<file path="src/rtl/shift_pkg.sv">
// Shared defaults, shift-amount width and FSM state encoding for the sequential
// shift arbiter.
package shift_pkg;

  localparam int WIDTH_DEF = 16;
  localparam int STEP_DEF  = 4;
  localparam int AMT_W     = 5;

  localparam logic [1:0] ST_IDLE  = 2'd0;
  localparam logic [1:0] ST_SHIFT = 2'd1;
  localparam logic [1:0] ST_DONE  = 2'd2;

endpackage

</file>
<file path="src/rtl/shift_step.sv">
// Combinational single-step shifter: left, logical right or arithmetic right by
// 0..STEP bit positions.
module shift_step
  import shift_pkg::*;
#(
  parameter int WIDTH = WIDTH_DEF,
  parameter int STEP  = STEP_DEF,
  parameter int SH_W  = $clog2(STEP + 1)
) (
  input  logic [WIDTH-1:0] din,
  input  logic [SH_W-1:0]  amt,
  input  logic             left,
  input  logic             arith,
  output logic [WIDTH-1:0] dout
);

  logic signed [WIDTH-1:0] sdin;
  logic signed [WIDTH-1:0] sra;

  // The arithmetic shift is kept in its own signed variable so the unsigned
  // arms of the select below cannot turn it into a logical shift.
  always_comb begin
    sdin = din;
    sra  = sdin >>> amt;
    if (left)
      dout = din << amt;
    else if (arith)
      dout = sra;
    else
      dout = din >> amt;
  end

endmodule

</file>
<file path="src/rtl/shift_arbiter_seq.sv">
// Two-requester round-robin front end feeding one shared multi-cycle shifter
// that moves at most STEP bits per cycle.
module shift_arbiter_seq
  import shift_pkg::*;
#(
  parameter int WIDTH = WIDTH_DEF,
  parameter int STEP  = STEP_DEF
) (
  input  logic             clk,
  input  logic             reset,
  input  logic [1:0]       req_valid,
  output logic [1:0]       req_ready,
  input  logic [WIDTH-1:0] req_data0,
  input  logic [WIDTH-1:0] req_data1,
  input  logic [AMT_W-1:0] req_amt0,
  input  logic [AMT_W-1:0] req_amt1,
  input  logic             req_arith0,
  input  logic             req_arith1,
  output logic             rsp_valid,
  input  logic             rsp_ready,
  output logic [WIDTH-1:0] rsp_data,
  output logic             rsp_id,
  output logic             busy
);

  localparam int SH_W = $clog2(STEP + 1);

  logic [1:0]              state;
  logic                    last_grant;
  logic [AMT_W-1:0]        remaining;
  logic [AMT_W-1:0]        rem_next;
  logic [WIDTH-1:0]        work;
  logic                    dir_left;
  logic                    arith_q;
  logic                    id_q;

  logic                    grant_id;
  logic [1:0]              grant_vec;
  logic                    accept;
  logic [WIDTH-1:0]        sel_data;
  logic signed [AMT_W-1:0] sel_amt;
  logic                    sel_arith;
  logic [AMT_W-1:0]        sel_mag;
  logic [SH_W-1:0]         sh_amt;
  logic [WIDTH-1:0]        step_out;

  // Round-robin grant: on a tie the requester not served last wins.
  always_comb begin
    grant_id = 1'b0;
    case (req_valid)
      2'b01:   grant_id = 1'b0;
      2'b10:   grant_id = 1'b1;
      2'b11:   grant_id = ~last_grant;
      default: grant_id = 1'b0;
    endcase
    grant_vec = 2'b00;
    if (!reset && state == ST_IDLE && |req_valid)
      grant_vec = grant_id ? 2'b10 : 2'b01;
    accept = |(req_valid & grant_vec);
  end

  assign req_ready = grant_vec;

  always_comb begin
    sel_data  = grant_id ? req_data1  : req_data0;
    sel_amt   = grant_id ? req_amt1   : req_amt0;
    sel_arith = grant_id ? req_arith1 : req_arith0;
    // Negating -16 wraps back to 5'b10000, which reads as 16 unsigned.
    sel_mag   = sel_amt[AMT_W-1] ? $unsigned(-sel_amt) : $unsigned(sel_amt);
  end

  always_comb begin
    if (int'(remaining) > STEP)
      sh_amt = SH_W'(STEP);
    else
      sh_amt = SH_W'(remaining);
    rem_next = remaining - AMT_W'(sh_amt);
  end

  shift_step #(
    .WIDTH (WIDTH),
    .STEP  (STEP),
    .SH_W  (SH_W)
  ) u_step (
    .din   (work),
    .amt   (sh_amt),
    .left  (dir_left),
    .arith (arith_q),
    .dout  (step_out)
  );

  always_ff @(posedge clk or posedge reset) begin
    if (reset) begin
      state      <= ST_IDLE;
      last_grant <= 1'b1;
      remaining  <= '0;
    end else begin
      case (state)
        ST_IDLE: begin
          if (accept) begin
            last_grant <= grant_id;
            remaining  <= sel_mag;
            state      <= (sel_mag == '0) ? ST_DONE : ST_SHIFT;
          end
        end
        ST_SHIFT: begin
          remaining <= rem_next;
          if (rem_next == '0)
            state <= ST_DONE;
        end
        ST_DONE: begin
          if (rsp_ready)
            state <= ST_IDLE;
        end
        default: state <= ST_IDLE;
      endcase
    end
  end

  // Operand path carries no reset; outputs are masked outside DONE instead.
  always_ff @(posedge clk) begin
    if (accept) begin
      work     <= sel_data;
      dir_left <= ~sel_amt[AMT_W-1];
      arith_q  <= sel_arith;
      id_q     <= grant_id;
    end else if (state == ST_SHIFT) begin
      work <= step_out;
    end
  end

  assign rsp_valid = (state == ST_DONE);
  assign rsp_data  = rsp_valid ? work : '0;
  assign rsp_id    = rsp_valid & id_q;
  assign busy      = (state != ST_IDLE);

endmodule

</file>
<file path="config.mk">
export PLATFORM = ihp-sg13g2
export DESIGN_NAME = shift_arbiter_seq
export DESIGN_NICKNAME = d
export VERILOG_FILES = /design/src/rtl/shift_pkg.sv /design/src/rtl/shift_step.sv /design/src/rtl/shift_arbiter_seq.sv
export SDC_FILE = /design/constraint.sdc
export NUM_CORES = 1
export LEC_CHECK = 0
export CAP_MARGIN = 20
export CORE_ASPECT_RATIO = 1.75
export CORE_UTILIZATION = 58
export CTS_CLUSTER_DIAMETER = 150
export DETAILED_ROUTE_END_ITERATION = 8
export DONT_BUFFER_PORTS = 1
export PLACE_DENSITY = 0.74
export SLEW_MARGIN = 10
export SYNTH_ARGS = -nofsm -noshare
export SYNTH_HDL_FRONTEND = slang
export SYNTH_SLANG_ARGS = --single-unit
</file>
<file path="constraint.sdc">
create_clock -name clk -period 1.71 [get_ports clk]
set_clock_uncertainty 0.05 [all_clocks]
set_input_delay 0.0855 -clock clk [delete_from_list [all_inputs] [get_ports clk]]
set_output_delay 0.0855 -clock clk [all_outputs]
set_load 0.02 [all_outputs]
</file>
# After elaboration in Yosys (flattened, before gate mapping)
# Index checks and enable logic that the tools add are counted.
# word_totals
regBits	27
in_bits	49
out_inout_bits	21
word_cells	58
# op_classes
add_sub_neg	2
magnitude_cmp	1
eq_ne	7
shifts	3
muxes	20
n_bitwise	4
n_reduce_logical	14
# ops
cell	n
16-bit 2-to-1 mux	6
16-bit by 3-bit << shifter with 16-bit output	1
16-bit by 3-bit right shift with 16-bit output	1
16-bit by 3-bit >>> shifter with 16-bit output	1
5-bit 2-to-1 mux	3
2-bit 2-to-1 mux	6
5-bit zero test	2
5-bit one-hot mux with 2 select lines	1
2-bit == test, second input constant	3
2-bit one-hot mux with 3 select lines	1
2-bit nonzero test	3
5-bit by 3-bit > comparator with 1-bit output, second input constant	1
5-bit negator	1
5-bit by 3-bit subtractor with 5-bit output	1
2-bit != test, second input constant	2
2-bit AND reduction	2
2-bit OR reduction	2
3-bit 2-to-1 mux	1
3-bit AND reduction	1
2-bit AND	1
2-bit by 1-bit == test with 1-bit output, second input constant	1
1-bit logical AND	2
2-bit zero test	1
2-bit by 1-bit != test with 1-bit output, second input constant	1
other kinds (5)	6

# Logic depth before layout (Yosys ltp)
# Gate-level depths: netlist (run 1).
# depth
word_depth	9
ltp_mapped	9
depth_no_buf	6

# Modules after synthesis
# Synthesis (run 1) repeated with hierarchy kept, for this count alone.
# hier_totals
hier_cells	359
area_unflattened_um2	5573.6
# by_module_without_submodules
mod	n_inst	cells_per_inst	area_each_um2	seq_area_each_um2
shift_arbiter_seq	1	217	3378.4	1322.7
shift_step	1	142	2195.2	0.0

# Worst setup path before layout (run 1)
# OpenSTA, ideal clock, no wires.
# synth_path
path_type	register -> register
start	register remaining[2]
end	register work[7]
setup_ps	125
arrival_ps	1067
required_ps	1535
setup_slack_ps	469
path_stages_with_launch	8
path_buffers	1
period_less_slack_ps	1241
cell_sequence	dfrbpq_1 -> or3_1 -> buf_2 -> nor2_2 -> mux4_1 -> mux2_1 -> a221oi_1 -> a21oi_1
# synth_via
elab_chain_len	7
word_cells_on_any_way	9
cone_classes	order compare: 1; shift: 3; mux: 5
# synth_lines
element	line	rtl
start: declaration	shift_arbiter_seq.sv:30	logic [AMT_W-1:0] remaining;
start signal: assignment	shift_arbiter_seq.sv:102	remaining <= sel_mag;
start signal: assignment	shift_arbiter_seq.sv:107	remaining <= rem_next;
5-bit by 3-bit > comparator with 1-bit output	shift_arbiter_seq.sv:73	if (int'(remaining) > STEP)
3-bit 2-to-1 mux *	shift_arbiter_seq.sv:73	
16-bit by 3-bit right shift with 16-bit output / 16-bit by 3-bit >>> shifter with 16-bit output (equally long branches)	shift_step.sv:30, shift_step.sv:24	
16-bit 2-to-1 mux	shift_step.sv:27	else if (arith)
16-bit 2-to-1 mux *	shift_step.sv:25	if (left)
16-bit 2-to-1 mux *	shift_arbiter_seq.sv:127	end else if (state == ST_SHIFT) begin
16-bit 2-to-1 mux *	shift_arbiter_seq.sv:122	if (accept) begin
end signal: assignment	shift_arbiter_seq.sv:123	work <= sel_data;
end signal: assignment	shift_arbiter_seq.sv:128	work <= step_out;
end: declaration	shift_arbiter_seq.sv:32	logic [WIDTH-1:0] work;
# Mark *: on every way between the ends. The rest lies on a longest branch, timed or not. The select of a mux whose other input is x is not followed.
# A chain may end at the register's enable or synchronous reset.

# Final worst setup path (run 1)
# layout_path
start	register state[0]
end	register arith_q
# layout_via
elab_chain_len	6
# layout_lines
element	line	rtl
start: declaration	shift_arbiter_seq.sv:28	logic [1:0] state;
start signal: assignment	shift_arbiter_seq.sv:103	state <= (sel_mag == '0) ? ST_DONE : ST_SHIFT;
2-bit zero test	shift_arbiter_seq.sv:57	if (!reset && state == ST_IDLE && |req_valid)
1-bit logical AND (2 in a row)	shift_arbiter_seq.sv:57	
2-bit 2-to-1 mux	shift_arbiter_seq.sv:57	
named net req_ready[0]	shift_arbiter_seq.sv:12	output logic [1:0] req_ready,
2-bit AND	shift_arbiter_seq.sv:59	accept = |(req_valid & grant_vec);
2-bit OR reduction	shift_arbiter_seq.sv:59	
end signal: assignment	shift_arbiter_seq.sv:125	arith_q <= sel_arith;
end: declaration	shift_arbiter_seq.sv:34	logic arith_q;
# The timed path passes the listed nets, and every way through them passes these cells.

==> impl_table.tex, run 1 <==
\begin{tabular}{lr}
\hline
Metric & Value \\
\hline
\multicolumn{2}{l}{\textbf{Synth}} \\
Number of warnings issued by yosys & 1 \\
Synth area leaders & sg13g2\_dfrbpq\_1, sg13g2\_mux2\_1, sg13g2\_a22oi\_1, sg13g2\_o21ai\_1, sg13g2\_a21oi\_1 \\
Fraction of the mapped netlist area in simple logic gates & 0.228 \\
Number of cells produced by synthesis & 388 \\
Xor/xnor cell area share of the yosys netlist & 0.0113 \\
Netlist cell types & 36 \\
Complex-gate fraction of the synthesized area & 0.279 \\
Number of synthesized register bits & 27 \\
Main combinational cell family by area after synthesis & compound AO/OA/AOI/OAI gates \\
Share of cell area taken by muxes after synthesis & 0.111 \\
Seq/Total Area, Yosys & 0.258 \\
Post-synth top area cell & sg13g2\_dfrbpq\_1 \\
Post-synthesis average cell area & 13.2 um\^{}2 \\
Fraction of synthesized cell area taken by the top area cell type & 0.258 \\
Summed instance area of the synthesized netlist & 5130 um\^{}2 \\
\multicolumn{2}{l}{\textbf{Final layout}} \\
Fraction of final layout cells with drive strength greater than 1 & 0.0680 \\
Area added between synthesis and finish & 2.33\% \\
Diodes inserted & 0 \\
Fill cells & 509 \\
Layout Nets & 462 \\
Fraction of the core area covered by cells at the end of the flow & 0.615 \\
\multicolumn{2}{l}{\textbf{Setup path}} \\
Data arrival time of the critical path & 1.63 ns \\
Required time reported for the critical path endpoint & 1.75 ns \\
Startpoint type of the worst setup path & flip-flop \\
Critical-path cell list & nor3\_2, and3\_1, buf\_2, a22oi\_1, o21ai\_1, dlygate4sd3\_1 \\
Stage delay of the slowest cell on the critical path & 0.39 ns \\
Cell with the largest stage delay on the worst path & sg13g2\_dlygate4sd3\_1 \\
Worst Path Class, Setup & reg -> reg \\
Crit end category & flip-flop \\
Maximum fanout encountered on the critical timing path & 7 \\
\multicolumn{2}{l}{\textbf{Power and ir drop}} \\
Part of the power in combinational logic & 0.596 \\
Clock power share & 0.057 \\
Largest voltage drop on the vdd net & 9.17 mV \\
Sequential share of power & 0.347 \\
Overall power & 4.53 mW \\
Internal power summed over all cells & 2.50 mW \\
Power dissipated by switching net loads & 2.03 mW \\
Standby leakage power & 219 nW \\
Power per unit of standard cell area & 862 nW/um\^{}2 \\
Fraction of power spent switching nets & 0.447 \\
\multicolumn{2}{l}{\textbf{Timing}} \\
Setup WS post-layout & 0.118 ns \\
Clock period minus final worst setup slack & 1.59 ns \\
Pin slew with the least headroom to its limit & 0.371 ns \\
Total count of max-transition violations in the final report & 0 \\
Headroom to the max-slew limit & 0.852 \\
Number of setup violations in the final report & 0 \\
Pins over their fanout limit & 0 \\
Unrepaired setup endpoints after global routing & false \\
Final worst-path cycle share & 0.931 \\
Sum of negative setup slack & 0 ns \\
Final-layout worst hold slack & 0.0377 ns \\
Final count of hold timing violations & 0 \\
Highest Clock Rate & 628 MHz \\
\multicolumn{2}{l}{\textbf{Floorplanning}} \\
\# IOs & 70 \\
Die Span Y & 159 um \\
Floorplan row count & 32 \\
Taps Inserted & 0 \\
Core Area & 8530 um\^{}2 \\
Width of the die & 106 um \\
Initial cell density of the core & 0.601 \\
Die outline area & 16,900 um\^{}2 \\
\multicolumn{2}{l}{\textbf{CTS}} \\
Clock root buffer master & sg13g2\_buf\_4 \\
Clock sink total & 27 \\
CTS buffer count & 5 \\
CTS max path bufs & 2 \\
Htree depth & 2 \\
Clk Latency, worst-skew pair & 0.20 ns \\
CTS tree & done \\
Post-CTS Setup Bufs & 0 \\
Clock slew at the register clock pins of the worst setup and hold paths & 0.05 ns \\
\multicolumn{2}{l}{\textbf{Global routing}} \\
Vias in the first global route & 2,959 \\
Wire length of the first global-routing pass & 20.0 mm \\
GRT Resource Usage Total & 0.107 \\
Maximum number of pins on one net before global-route repair & 9 \\
Antenna violations before repair & 0 \\
Aggregate global routing overflow & 0 \\
\multicolumn{2}{l}{\textbf{Min path}} \\
Hold Path Class & in -> reg \\
\multicolumn{2}{l}{\textbf{Detailed routing}} \\
Vias post-DR & 3,030 \\
Wire length reported by the detailed router & 12.9 mm \\
DR WL/cell & 31.3 um \\
1st-pass router iterations & 4 \\
DR WL Metal3 & 4.93 mm \\
Vias per inst & 7.35 \\
Violation count after the first detailed-route iteration & 322 \\
Highest routed layer & Metal4 \\
Metal2 routed wirelength after detailed routing & 6.60 mm \\
Length of routed Metal4 wiring & 1.36 mm \\
Remaining routing DRC violations & 0 \\
Number of nets with antenna violations after routing & 0 \\
\multicolumn{2}{l}{\textbf{Outcome}} \\
Run status & complete, no violations \\
\multicolumn{2}{l}{\textbf{Place}} \\
Minimum setup slack after placement & 0.256 ns \\
Routability Congestion & 0.551 \\
Post-detailed-placement half-perimeter wirelength & 10.4 mm \\
Count of buffers from port buffering & 0 \\
\multicolumn{2}{l}{\textbf{Job}} \\
Max-Cap Viols & 0 \\
\hline
\end{tabular}
## area by class of cell
class / count / area [um^2] / area share
repair buffers: 43 / 356 / 0.0677
clock inverters: 1 / 5.44 / 0.00104
clock buffers: 5 / 72.6 / 0.0138
flip-flops and latches: 27 / 1320 / 0.252
multi-input cells: 296 / 3240 / 0.617
inverters: 21 / 116 / 0.0221
tie cells: 19 / 138 / 0.0263
## power by group through the flow
stage               sequential (mW)  combinational, mW  clock, mW
floorplan                      1.36               2.34          0
global placement               1.58               2.60          0
detailed placement             1.59               2.63          0
CTS                            1.57               2.66      0.259
global route                   1.61               2.97      0.287
finish                         1.57               2.70      0.256
## cell families after synthesis
logic type      count (synthesis)
compound gates                135
xor+xnor                        4
buf+inv                        64
flops                          27
mux                            27
other cells                     1
simple gates                  130
## metrics by stage
step / area, um^2 / instances
after floorplan: 5260 / 406
final: 5250 / 412
after CTS: 5240 / 412
after global routing: 5250 / 412
after global placement: 5110 / 403
after detailed placement: 5110 / 403
## worst max-delay path: cells and delay by family (launching register included)
kind	cells	cell delay, ns
flops	1	0.25
simple gates	2	0.49
compound gates	2	0.13
buf+inv	2	0.56
## flip-flops by register name, indices dropped and copies added, names as in the netlist
register    count
state           2
remaining       5
arith_q         1
last_grant      1
work           16
dir_left        1
id_q            1
## layer usage
metal,vias up,global-route usage
Metal5,-,0
Metal4,0,0.0165
Metal3,192,0.138
Metal2,1386,0.291
Metal1,1452,-
## path summary, 6_finish.rpt
kind / slack, ns / endpoint / startpoint / cells after the start
max: 0.12 / arith_q / state[0] / 6
min: 0.04 / work[3] / req_data0[3] / 2
max reg2reg: 0.12 / arith_q / state[0] / 6
min reg2reg: 0.26 / id_q / id_q / 2
max in group asynchronous: 1.42 / remaining[3] / reset / 1
min in group asynchronous: 0.17 / last_grant / reset / 1
## layout by cell type, fill, tap and decap left out, drive strengths merged, types with 17 or more instances in the layout
| cell type | count |
|---|---|
| mux2 | 23 |
| a22oi | 37 |
| inv | 22 |
| nand3 | 17 |
| buf | 45 |
| nand2 | 37 |
| o21ai | 37 |
| and2 | 22 |
| tiehi | 19 |
| dfrbpq | 27 |
| a21oi | 33 |
## what timing repair did
item | 4_1_cts | 5_1_grt
endpoints found under the hold margin | 2 | 0
gates resized for setup | 0 | 3
hold buffers | 3 | 0
endpoints found under the setup margin | 0 | 1
## synthesized netlist by cell type, drive strengths merged
| cell | instances |
|---|---|
| mux4 | 4 |
| tiehi | 1 |
| and2 | 22 |
| a22oi | 37 |
| nand3b | 2 |
| nor4 | 2 |
| mux2 | 23 |
| nor2 | 16 |
| xor2 | 3 |
| o21ai | 37 |
| or2 | 2 |
| nor3 | 6 |
| xnor2 | 1 |
| or3 | 1 |
| nor2b | 9 |
| nand4 | 2 |
| dfrbpq | 27 |
| buf | 43 |
| a221oi | 15 |
| nand2 | 37 |
| a21o | 13 |
| inv | 21 |
| a21oi | 33 |
| nand2b | 8 |
| and3 | 5 |
| or4 | 1 |
| nand3 | 17 |
Note: power is estimated with default switching activity, not from simulation.
==> inputs of run 2 (changes only) <==
- clock period: 1.71 -> 2 ns (I/O delays scaled with it)
==> run 2 against run 1 <==
Core utilization is 0.57 points lower. Power down 15%. Clock power down 14%. Final cell count down 0.97%. Final area decreased by 0.93%. Highest routed layer is now Metal5. Register-to-register slack improved by 0.096 ns. Sequential cell count stayed put. Non-clock buffer count shrank 4. Largest cell class unchanged. Count of clock-buffer cells in the layout is the same. Die area unchanged. Routed wire length is 0.36% lower.
==> impl_table.tex, run 2 (synthesized netlist as in run 1, its figures left out) <==
\begin{tabular}{lr}
\hline
Metric & Value \\
\hline
\multicolumn{2}{l}{\textbf{Outcome}} \\
Run status & complete, no violations (unchanged) \\
\multicolumn{2}{l}{\textbf{Final layout}} \\
Fill cells & 504 (was 509) \\
Fraction of final layout cells with drive strength greater than 1 & 0.0539 (was 0.0680) \\
Flip-flop count of the largest register after layout & 16 (unchanged) \\
Final std cell area, no fill & 5200 um\^{}2 (was 5250 um\^{}2) \\
Area of the multi-input gates & 3240 um\^{}2 (unchanged) \\
Register with the most flip-flops & work (unchanged) \\
Layout Nets & 458 (was 462) \\
Diodes inserted & 0 (unchanged) \\
Area added between synthesis and finish & 1.38\% (was 2.33\%) \\
Combined flip-flop and latch cell area & 1320 um\^{}2 (unchanged) \\
Top library cells by usage in the layout, fill and taps aside & sg13g2\_o21ai\_1, sg13g2\_a22oi\_1, sg13g2\_nand2\_1, sg13g2\_buf\_1, sg13g2\_a21oi\_1 (was sg13g2\_o21ai\_1, sg13g2\_a22oi\_1, sg13g2\_nand2\_1, sg13g2\_a21oi\_1, sg13g2\_buf\_1) \\
Leading registers by flop count & work (16), remaining (5), state (2) (unchanged) \\
\multicolumn{2}{l}{\textbf{Floorplanning}} \\
Width of the die & 106 um (unchanged) \\
Floorplan row count & 32 (unchanged) \\
Core Area & 8530 um\^{}2 (unchanged) \\
Initial cell density of the core & 0.601 (unchanged) \\
\# IOs & 70 (unchanged) \\
Taps Inserted & 0 (unchanged) \\
Die outline area & 16,900 um\^{}2 (unchanged) \\
Die Span Y & 159 um (unchanged) \\
\multicolumn{2}{l}{\textbf{CTS}} \\
Clock sink total & 27 (unchanged) \\
Clock root buffer master & sg13g2\_buf\_4 (unchanged) \\
Clock slew at the register clock pins of the worst setup and hold paths & 0.05 ns (about the same) \\
CTS max path bufs & 2 (unchanged) \\
CTS buffer count & 5 (unchanged) \\
Post-CTS Setup Bufs & 0 (unchanged) \\
Htree depth & 2 (unchanged) \\
Clk Latency, worst-skew pair & 0.20 ns (about the same) \\
CTS tree & done (unchanged) \\
\multicolumn{2}{l}{\textbf{Setup path}} \\
Crit end category & flip-flop (unchanged) \\
Launching point of the worst reg2reg path & state[1] (was state[0]) \\
Startpoint type of the worst setup path & flip-flop (unchanged) \\
Worst Path Class, Setup & reg -> reg (unchanged) \\
Data arrival time of the critical path & 1.81 ns (was 1.63 ns) \\
Required time reported for the critical path endpoint & 2.02 ns (was 1.75 ns) \\
Worst Reg-to-Reg Cells & 7 (was 6) \\
Minimum setup slack among reg-to-reg paths & 0.21 ns (was 0.12 ns) \\
Capturing point of the worst reg2reg path & arith\_q (unchanged) \\
Maximum fanout encountered on the critical timing path & 7 (unchanged) \\
\multicolumn{2}{l}{\textbf{Global routing}} \\
Vias in the first global route & 2,930 (was 2,959) \\
Antenna violations before repair & 0 (unchanged) \\
Wire length of the first global-routing pass & 20.0 mm (about the same) \\
Aggregate global routing overflow & 0 (unchanged) \\
Maximum number of pins on one net before global-route repair & 9 (unchanged) \\
GRT Resource Usage Total & 0.107 (about the same) \\
\multicolumn{2}{l}{\textbf{Detailed routing}} \\
Number of nets with antenna violations after routing & 0 (unchanged) \\
Vias per inst & 7.57 (was 7.35) \\
1st-pass router iterations & 5 (was 4) \\
Violation count after the first detailed-route iteration & 448 (was 322) \\
DR WL/cell & 31.5 um (was 31.3 um) \\
Vias post-DR & 3,087 (was 3,030) \\
Wire length reported by the detailed router & 12.8 mm (was 12.9 mm) \\
Remaining routing DRC violations & 0 (unchanged) \\
\multicolumn{2}{l}{\textbf{Timing}} \\
Pin slew with the least headroom to its limit & 0.408 ns (was 0.371 ns) \\
Sum of negative setup slack & 0 ns (unchanged) \\
Clock period minus final worst setup slack & 1.79 ns (was 1.59 ns) \\
Number of setup violations in the final report & 0 (unchanged) \\
Setup WS post-layout & 0.214 ns (was 0.118 ns) \\
Headroom to the max-slew limit & 0.837 (was 0.852) \\
Pins over their fanout limit & 0 (unchanged) \\
Final worst-path cycle share & 0.893 (was 0.931) \\
Highest Clock Rate & 560 MHz (was 628 MHz) \\
Total count of max-transition violations in the final report & 0 (unchanged) \\
Final count of hold timing violations & 0 (unchanged) \\
Unrepaired setup endpoints after global routing & false (unchanged) \\
\multicolumn{2}{l}{\textbf{Power and ir drop}} \\
Sequential share of power & 0.347 (about the same) \\
Largest voltage drop on the vdd net & 5.44 mV (was 9.17 mV) \\
Power per unit of standard cell area & 738 nW/um\^{}2 (was 862 nW/um\^{}2) \\
Fraction of power spent switching nets & 0.449 (was 0.447) \\
Standby leakage power & 224 nW (was 219 nW) \\
Power dissipated by switching net loads & 1.72 mW (was 2.03 mW) \\
Clock power share & 0.057 (about the same) \\
Internal power summed over all cells & 2.11 mW (was 2.50 mW) \\
Part of the power in combinational logic & 0.595 (was 0.596) \\
\multicolumn{2}{l}{\textbf{Place}} \\
Minimum setup slack after placement & 0.443 ns (was 0.256 ns) \\
Count of buffers from port buffering & 0 (unchanged) \\
Post-detailed-placement half-perimeter wirelength & 10.4 mm (about the same) \\
Total cell area at the placement stage & 5080 um\^{}2 (was 5110 um\^{}2) \\
Routability Congestion & 0.557 (was 0.551) \\
\multicolumn{2}{l}{\textbf{Job}} \\
Max-Cap Viols & 0 (unchanged) \\
\multicolumn{2}{l}{\textbf{Min path}} \\
Worst Hold Path Cells & 2 (unchanged) \\
Hold Path Class & in -> reg (unchanged) \\
Min-delay src & rsp\_ready (was req\_data0[3]) \\
Endpoint, Worst Hold & state[1] (was work[3]) \\
\hline
\end{tabular}
run 2: cell count changes in the layout (fill, tap and decap cells not counted):
cell	change
sg13g2_dlygate4sd3_1	-1
sg13g2_buf_2	-6
sg13g2_buf_1	+3
run 2: worst max-delay path by stage:
stage	start	to	slack, ns	cells after the start
floorplan	remaining[2]	work[7]	0.76	7
global placement	remaining[2]	work[5]	0.50	8
detailed placement	state[0]	work[10]	0.44	7
CTS	state[1]	arith_q	0.09	7
global route	state[1]	arith_q	0.14	7
finish	state[1]	arith_q	0.21	7
run 2: routing by layer:
layer   GRT usage  up-vias  routed length, um
Metal1          -     1438                  -
Metal2      0.300     1424               6590
Metal3      0.139      208               4920
Metal4    0.00577       17               1230
Metal5          0        -                 97
run 2: final cells by class:
type / instances / area share
Clock buffer: 5 / 0.0139
Clock inverter: 1 / 0.00105
Inverter: 21 / 0.0223
Multi-Input combinational cell: 296 / 0.623
Sequential cell: 27 / 0.254
Tie cell: 19 / 0.0265
Timing Repair Buffer: 39 / 0.0589
run 2: through the flow:
step	hold slack (ns)	util	std cells	power [mW]
finish	0.0212	0.610	408	3.84
CTS	0.0141	0.608	408	3.80
floorplan	0.178	-	406	3.16
global placement	0.191	0.595	400	3.55
detailed placement	0.194	0.595	400	3.56
global route	0.00744	0.610	408	4.12
run 2: critical path, cell delays in order, from the launching register on:
cell and delay [ns]:
sg13g2_dfrbpq_1 0.24, sg13g2_or2_1 0.21, sg13g2_nor4_2 0.22, sg13g2_buf_1 0.22
sg13g2_buf_1 0.18, sg13g2_a22oi_1 0.10, sg13g2_dlygate4sd3_1 0.40, sg13g2_o21ai_1 0.04
run 2: timing repair:
item | 4_1_cts | 5_1_grt
hold buffers | 2 | 0
endpoints found under the hold margin | 1 | 0
resized for setup | 0 | 1
endpoints found under the setup margin | 0 | 1
run 2: power by group through the flow:
| stage | combinational, mW | sequential (mW) | clock, mW |
|---|---|---|---|
| after floorplan | 2.00 | 1.16 | 0 |
| after global placement | 2.21 | 1.34 | 0 |
| after detailed placement | 2.22 | 1.34 | 0 |
| after CTS | 2.24 | 1.33 | 0.227 |
| after global routing | 2.51 | 1.37 | 0.247 |
| final | 2.29 | 1.33 | 0.220 |
==> inputs of run 3 (changes only) <==
- PLACE_DENSITY: 0.74 -> not set
- PLACE_DENSITY_LB_ADDON: not set -> 0.2
- SYNTH_HIERARCHICAL: not set -> 1
==> run 3 against run 2 <==
Combinational power rose by 12%. Die area up 6.2%. Critical path depth is 2 higher. Global-route usage down 0.96 points. Non-clock buffer count is the same. Clock power about the same. Synthesized cell count fell by 7.5%. Sequential power is essentially flat. First-iteration DRC count fell by 37%.
==> impl_table.tex, run 3 <==
\begin{tabular}{lr}
\hline
Metric & Value \\
\hline
\multicolumn{2}{l}{\textbf{Outcome}} \\
Run status & complete, no violations (unchanged) \\
\multicolumn{2}{l}{\textbf{Floorplanning}} \\
Die outline area & 18,000 um\^{}2 (was 16,900 um\^{}2) \\
Die Span Y & 165 um (was 159 um) \\
Taps Inserted & 0 (unchanged) \\
Initial cell density of the core & 0.608 (was 0.601) \\
\# IOs & 70 (unchanged) \\
Width of the die & 109 um (was 106 um) \\
Core Area & 9160 um\^{}2 (was 8530 um\^{}2) \\
Floorplan row count & 33 (was 32) \\
\multicolumn{2}{l}{\textbf{Final layout}} \\
Fraction of the core area covered by cells at the end of the flow & 0.613 (was 0.610) \\
Combined flip-flop and latch cell area & 1320 um\^{}2 (unchanged) \\
Layout Nets & 448 (was 458) \\
Flip-flop count of the largest register after layout & 16 (unchanged) \\
Area of the multi-input gates & 3680 um\^{}2 (was 3240 um\^{}2) \\
Fill cells & 501 (was 504) \\
Top library cells by usage in the layout, fill and taps aside & sg13g2\_nor2\_1, sg13g2\_mux2\_1, sg13g2\_buf\_1, sg13g2\_dfrbpq\_1, sg13g2\_o21ai\_1 (was sg13g2\_o21ai\_1, sg13g2\_a22oi\_1, sg13g2\_nand2\_1, sg13g2\_buf\_1, sg13g2\_a21oi\_1) \\
Final std cell area, no fill & 5620 um\^{}2 (was 5200 um\^{}2) \\
Area added between synthesis and finish & 0.781\% (was 1.38\%) \\
Fraction of final layout cells with drive strength greater than 1 & 0.113 (was 0.0539) \\
Register with the most flip-flops & work (unchanged) \\
Diodes inserted & 0 (unchanged) \\
Post-route insts no fill & 398 (was 408) \\
Leading registers by flop count & work (16), remaining (5), state (2) (unchanged) \\
\multicolumn{2}{l}{\textbf{Job}} \\
Max-Cap Viols & 0 (unchanged) \\
\multicolumn{2}{l}{\textbf{Detailed routing}} \\
Length of routed Metal4 wiring & 1.23 mm (about the same) \\
1st-pass router iterations & 4 (was 5) \\
DR WL Metal3 & 4.02 mm (was 4.92 mm) \\
Vias per inst & 6.83 (was 7.57) \\
Number of nets with antenna violations after routing & 0 (unchanged) \\
Vias post-DR & 2,717 (was 3,087) \\
Metal2 routed wirelength after detailed routing & 7.07 mm (was 6.59 mm) \\
Remaining routing DRC violations & 0 (unchanged) \\
Wire length reported by the detailed router & 12.3 mm (was 12.8 mm) \\
DR WL/cell & 31.0 um (was 31.5 um) \\
Violation count after the first detailed-route iteration & 284 (was 448) \\
\multicolumn{2}{l}{\textbf{Synth}} \\
Number of cells produced by synthesis & 359 (was 388) \\
Synth area leaders & sg13g2\_dfrbpq\_1, sg13g2\_mux2\_1, sg13g2\_mux4\_1, sg13g2\_nor2\_1, sg13g2\_o21ai\_1 (was sg13g2\_dfrbpq\_1, sg13g2\_mux2\_1, sg13g2\_a22oi\_1, sg13g2\_o21ai\_1, sg13g2\_a21oi\_1) \\
Number of warnings issued by yosys & 4 (was 1) \\
Netlist cell types & 33 (was 36) \\
Flip-flop cell with the highest count after synthesis & sg13g2\_dfrbpq\_1 (unchanged) \\
Post-synth top area cell & sg13g2\_dfrbpq\_1 (unchanged) \\
Seq/Total Area, Yosys & 0.237 (was 0.258) \\
Fraction of synthesized cell area taken by the top area cell type & 0.237 (was 0.258) \\
Summed instance area of the synthesized netlist & 5570 um\^{}2 (was 5130 um\^{}2) \\
Top cell types by occurrence after synthesis & sg13g2\_mux2\_1, sg13g2\_nor2\_1, sg13g2\_dfrbpq\_1, sg13g2\_o21ai\_1 (was sg13g2\_a22oi\_1, sg13g2\_o21ai\_1, sg13g2\_nand2\_1, sg13g2\_a21oi\_1, sg13g2\_dfrbpq\_1) \\
Post-synthesis average cell area & 15.5 um\^{}2 (was 13.2 um\^{}2) \\
Number of synthesized register bits & 27 (unchanged) \\
\multicolumn{2}{l}{\textbf{Timing}} \\
Final count of hold timing violations & 0 (unchanged) \\
Pins over their fanout limit & 0 (unchanged) \\
Final worst-path cycle share & 0.888 (was 0.893) \\
Final-layout worst hold slack & 0.00706 ns (was 0.0212 ns) \\
Highest Clock Rate & 563 MHz (was 560 MHz) \\
Clock period minus final worst setup slack & 1.78 ns (was 1.79 ns) \\
Total count of max-transition violations in the final report & 0 (unchanged) \\
Number of setup violations in the final report & 0 (unchanged) \\
Pin slew with the least headroom to its limit & 0.319 ns (was 0.408 ns) \\
Setup WS post-layout & 0.224 ns (was 0.214 ns) \\
Sum of negative setup slack & 0 ns (unchanged) \\
Unrepaired setup endpoints after global routing & false (unchanged) \\
Headroom to the max-slew limit & 0.873 (was 0.837) \\
\multicolumn{2}{l}{\textbf{CTS}} \\
Clock slew at the register clock pins of the worst setup and hold paths & 0.05 ns (about the same) \\
Post-CTS Setup Bufs & 0 (unchanged) \\
CTS max path bufs & 2 (unchanged) \\
Htree depth & 2 (unchanged) \\
Clock sink total & 27 (unchanged) \\
CTS buffer count & 5 (unchanged) \\
Clk Latency, worst-skew pair & 0.20 ns (about the same) \\
Clock root buffer master & sg13g2\_buf\_4 (unchanged) \\
CTS tree & done (unchanged) \\
\multicolumn{2}{l}{\textbf{Setup path}} \\
Worst Reg-to-Reg Cells & 9 (was 7) \\
Total number of cells along the worst setup path & 9 (was 7) \\
Critical path's top delay family & simple AND/OR/NAND/NOR gates (was buffers and inverters) \\
Startpoint type of the worst setup path & flip-flop (unchanged) \\
Stage delay of the slowest cell on the critical path & 0.23 ns (was 0.40 ns) \\
Worst Path Class, Setup & reg -> reg (unchanged) \\
Data arrival time of the critical path & 1.82 ns (was 1.81 ns) \\
Critical-path cell list & nor3\_1, and2\_1, buf\_2, buf\_1, mux2\_2, mux2\_1, mux4\_1, nor2\_1, nor3\_2 (was or2\_1, nor4\_2, buf\_1, buf\_1, a22oi\_1, dlygate4sd3\_1, o21ai\_1) \\
Required time reported for the critical path endpoint & 2.04 ns (was 2.02 ns) \\
Maximum fanout encountered on the critical timing path & 8 (was 7) \\
Cell with the largest stage delay on the worst path & sg13g2\_dfrbpq\_1 (was sg13g2\_dlygate4sd3\_1) \\
Crit end category & flip-flop (unchanged) \\
Crit path buf inv count & 2 (was 3) \\
\multicolumn{2}{l}{\textbf{Place}} \\
Total cell area at the placement stage & 5520 um\^{}2 (was 5080 um\^{}2) \\
Routability Congestion & 0.517 (was 0.557) \\
Total instance count after detailed placement & 391 (was 400) \\
Minimum setup slack after placement & 0.256 ns (was 0.443 ns) \\
Post-detailed-placement half-perimeter wirelength & 10.4 mm (about the same) \\
Count of buffers from port buffering & 0 (unchanged) \\
\multicolumn{2}{l}{\textbf{Power and ir drop}} \\
Standby leakage power & 248 nW (was 224 nW) \\
Power per unit of standard cell area & 731 nW/um\^{}2 (was 738 nW/um\^{}2) \\
Overall power & 4.10 mW (was 3.84 mW) \\
Largest voltage drop on the vdd net & 6.23 mV (was 5.44 mV) \\
\multicolumn{2}{l}{\textbf{Global routing}} \\
Aggregate global routing overflow & 0 (unchanged) \\
Antenna violations before repair & 0 (unchanged) \\
Maximum number of pins on one net before global-route repair & 9 (unchanged) \\
Vias in the first global route & 2,697 (was 2,930) \\
Wire length of the first global-routing pass & 19.0 mm (was 20.0 mm) \\
GRT Resource Usage Total & 0.0975 (was 0.107) \\
\multicolumn{2}{l}{\textbf{Min path}} \\
Worst Hold Path Cells & 2 (unchanged) \\
Hold Path Class & in -> reg (unchanged) \\
\hline
\end{tabular}
## run 3: cell types whose count changed in the layout (fill, tap and decap cells not counted), moves of 14 or more
cell	delta
sg13g2_a22oi_1	-31
sg13g2_nand3_1	-15
sg13g2_nor2_1	+39
sg13g2_nand2_1	-14
sg13g2_mux2_1	+29
sg13g2_a21oi_1	-18
## run 3: cells by family (layout without fill, tap and decap cells)
logic type,after synthesis,after routing,share of synthesized area
AOI/OAI and AO/OA,57,57,0.105
xor gates and xnor gates,6,6,0.0156
buffers and inverters,36,57,0.101
DFF,27,27,0.237
muxes,73,73,0.287
other,1,19,0.00130
and+or+nand+nor,159,159,0.253
## run 3: power breakdown
group          total (mW)  internal (mW)  switching (mW)
logic                2.57           1.27            1.30
registers            1.32           1.07           0.248
clock network       0.218         0.0943           0.124
total                4.10           2.44            1.67
## run 3: layer usage
metal,GRT usage,share of wire,vias up
Metal1,-,-,1347
Metal2,0.297,0.57,1238
Metal3,0.109,0.33,132
Metal4,0.0162,0.10,0
Metal5,0,0,-
## run 3: timing repair
action | CTS | global route
endpoints found under the hold margin | 1 | 0
hold buffers | 1 | 0
gates resized for setup | 0 | 0
## run 3: area by class of cell
class                   count  share of cell area
multi-input cells         295               0.655
clock buffers               5              0.0129
flip-flops and latches     27               0.235
clock inverters             1            0.000969
repair buffers             39              0.0562
inverters                  12              0.0145
tie cells                  19              0.0245
## run 3: path summary, 6_finish.rpt
check	from	endpoint	slack, ns
setup / recovery	remaining[2]	work[8]	0.22
min in group asynchronous	reset	remaining[1]	0.26
max in group asynchronous	reset	last_grant	1.62
hold / removal	req_amt0[4]	dir_left	0.007
hold reg to reg	last_grant	last_grant	0.26
setup reg to reg	remaining[2]	work[8]	0.22
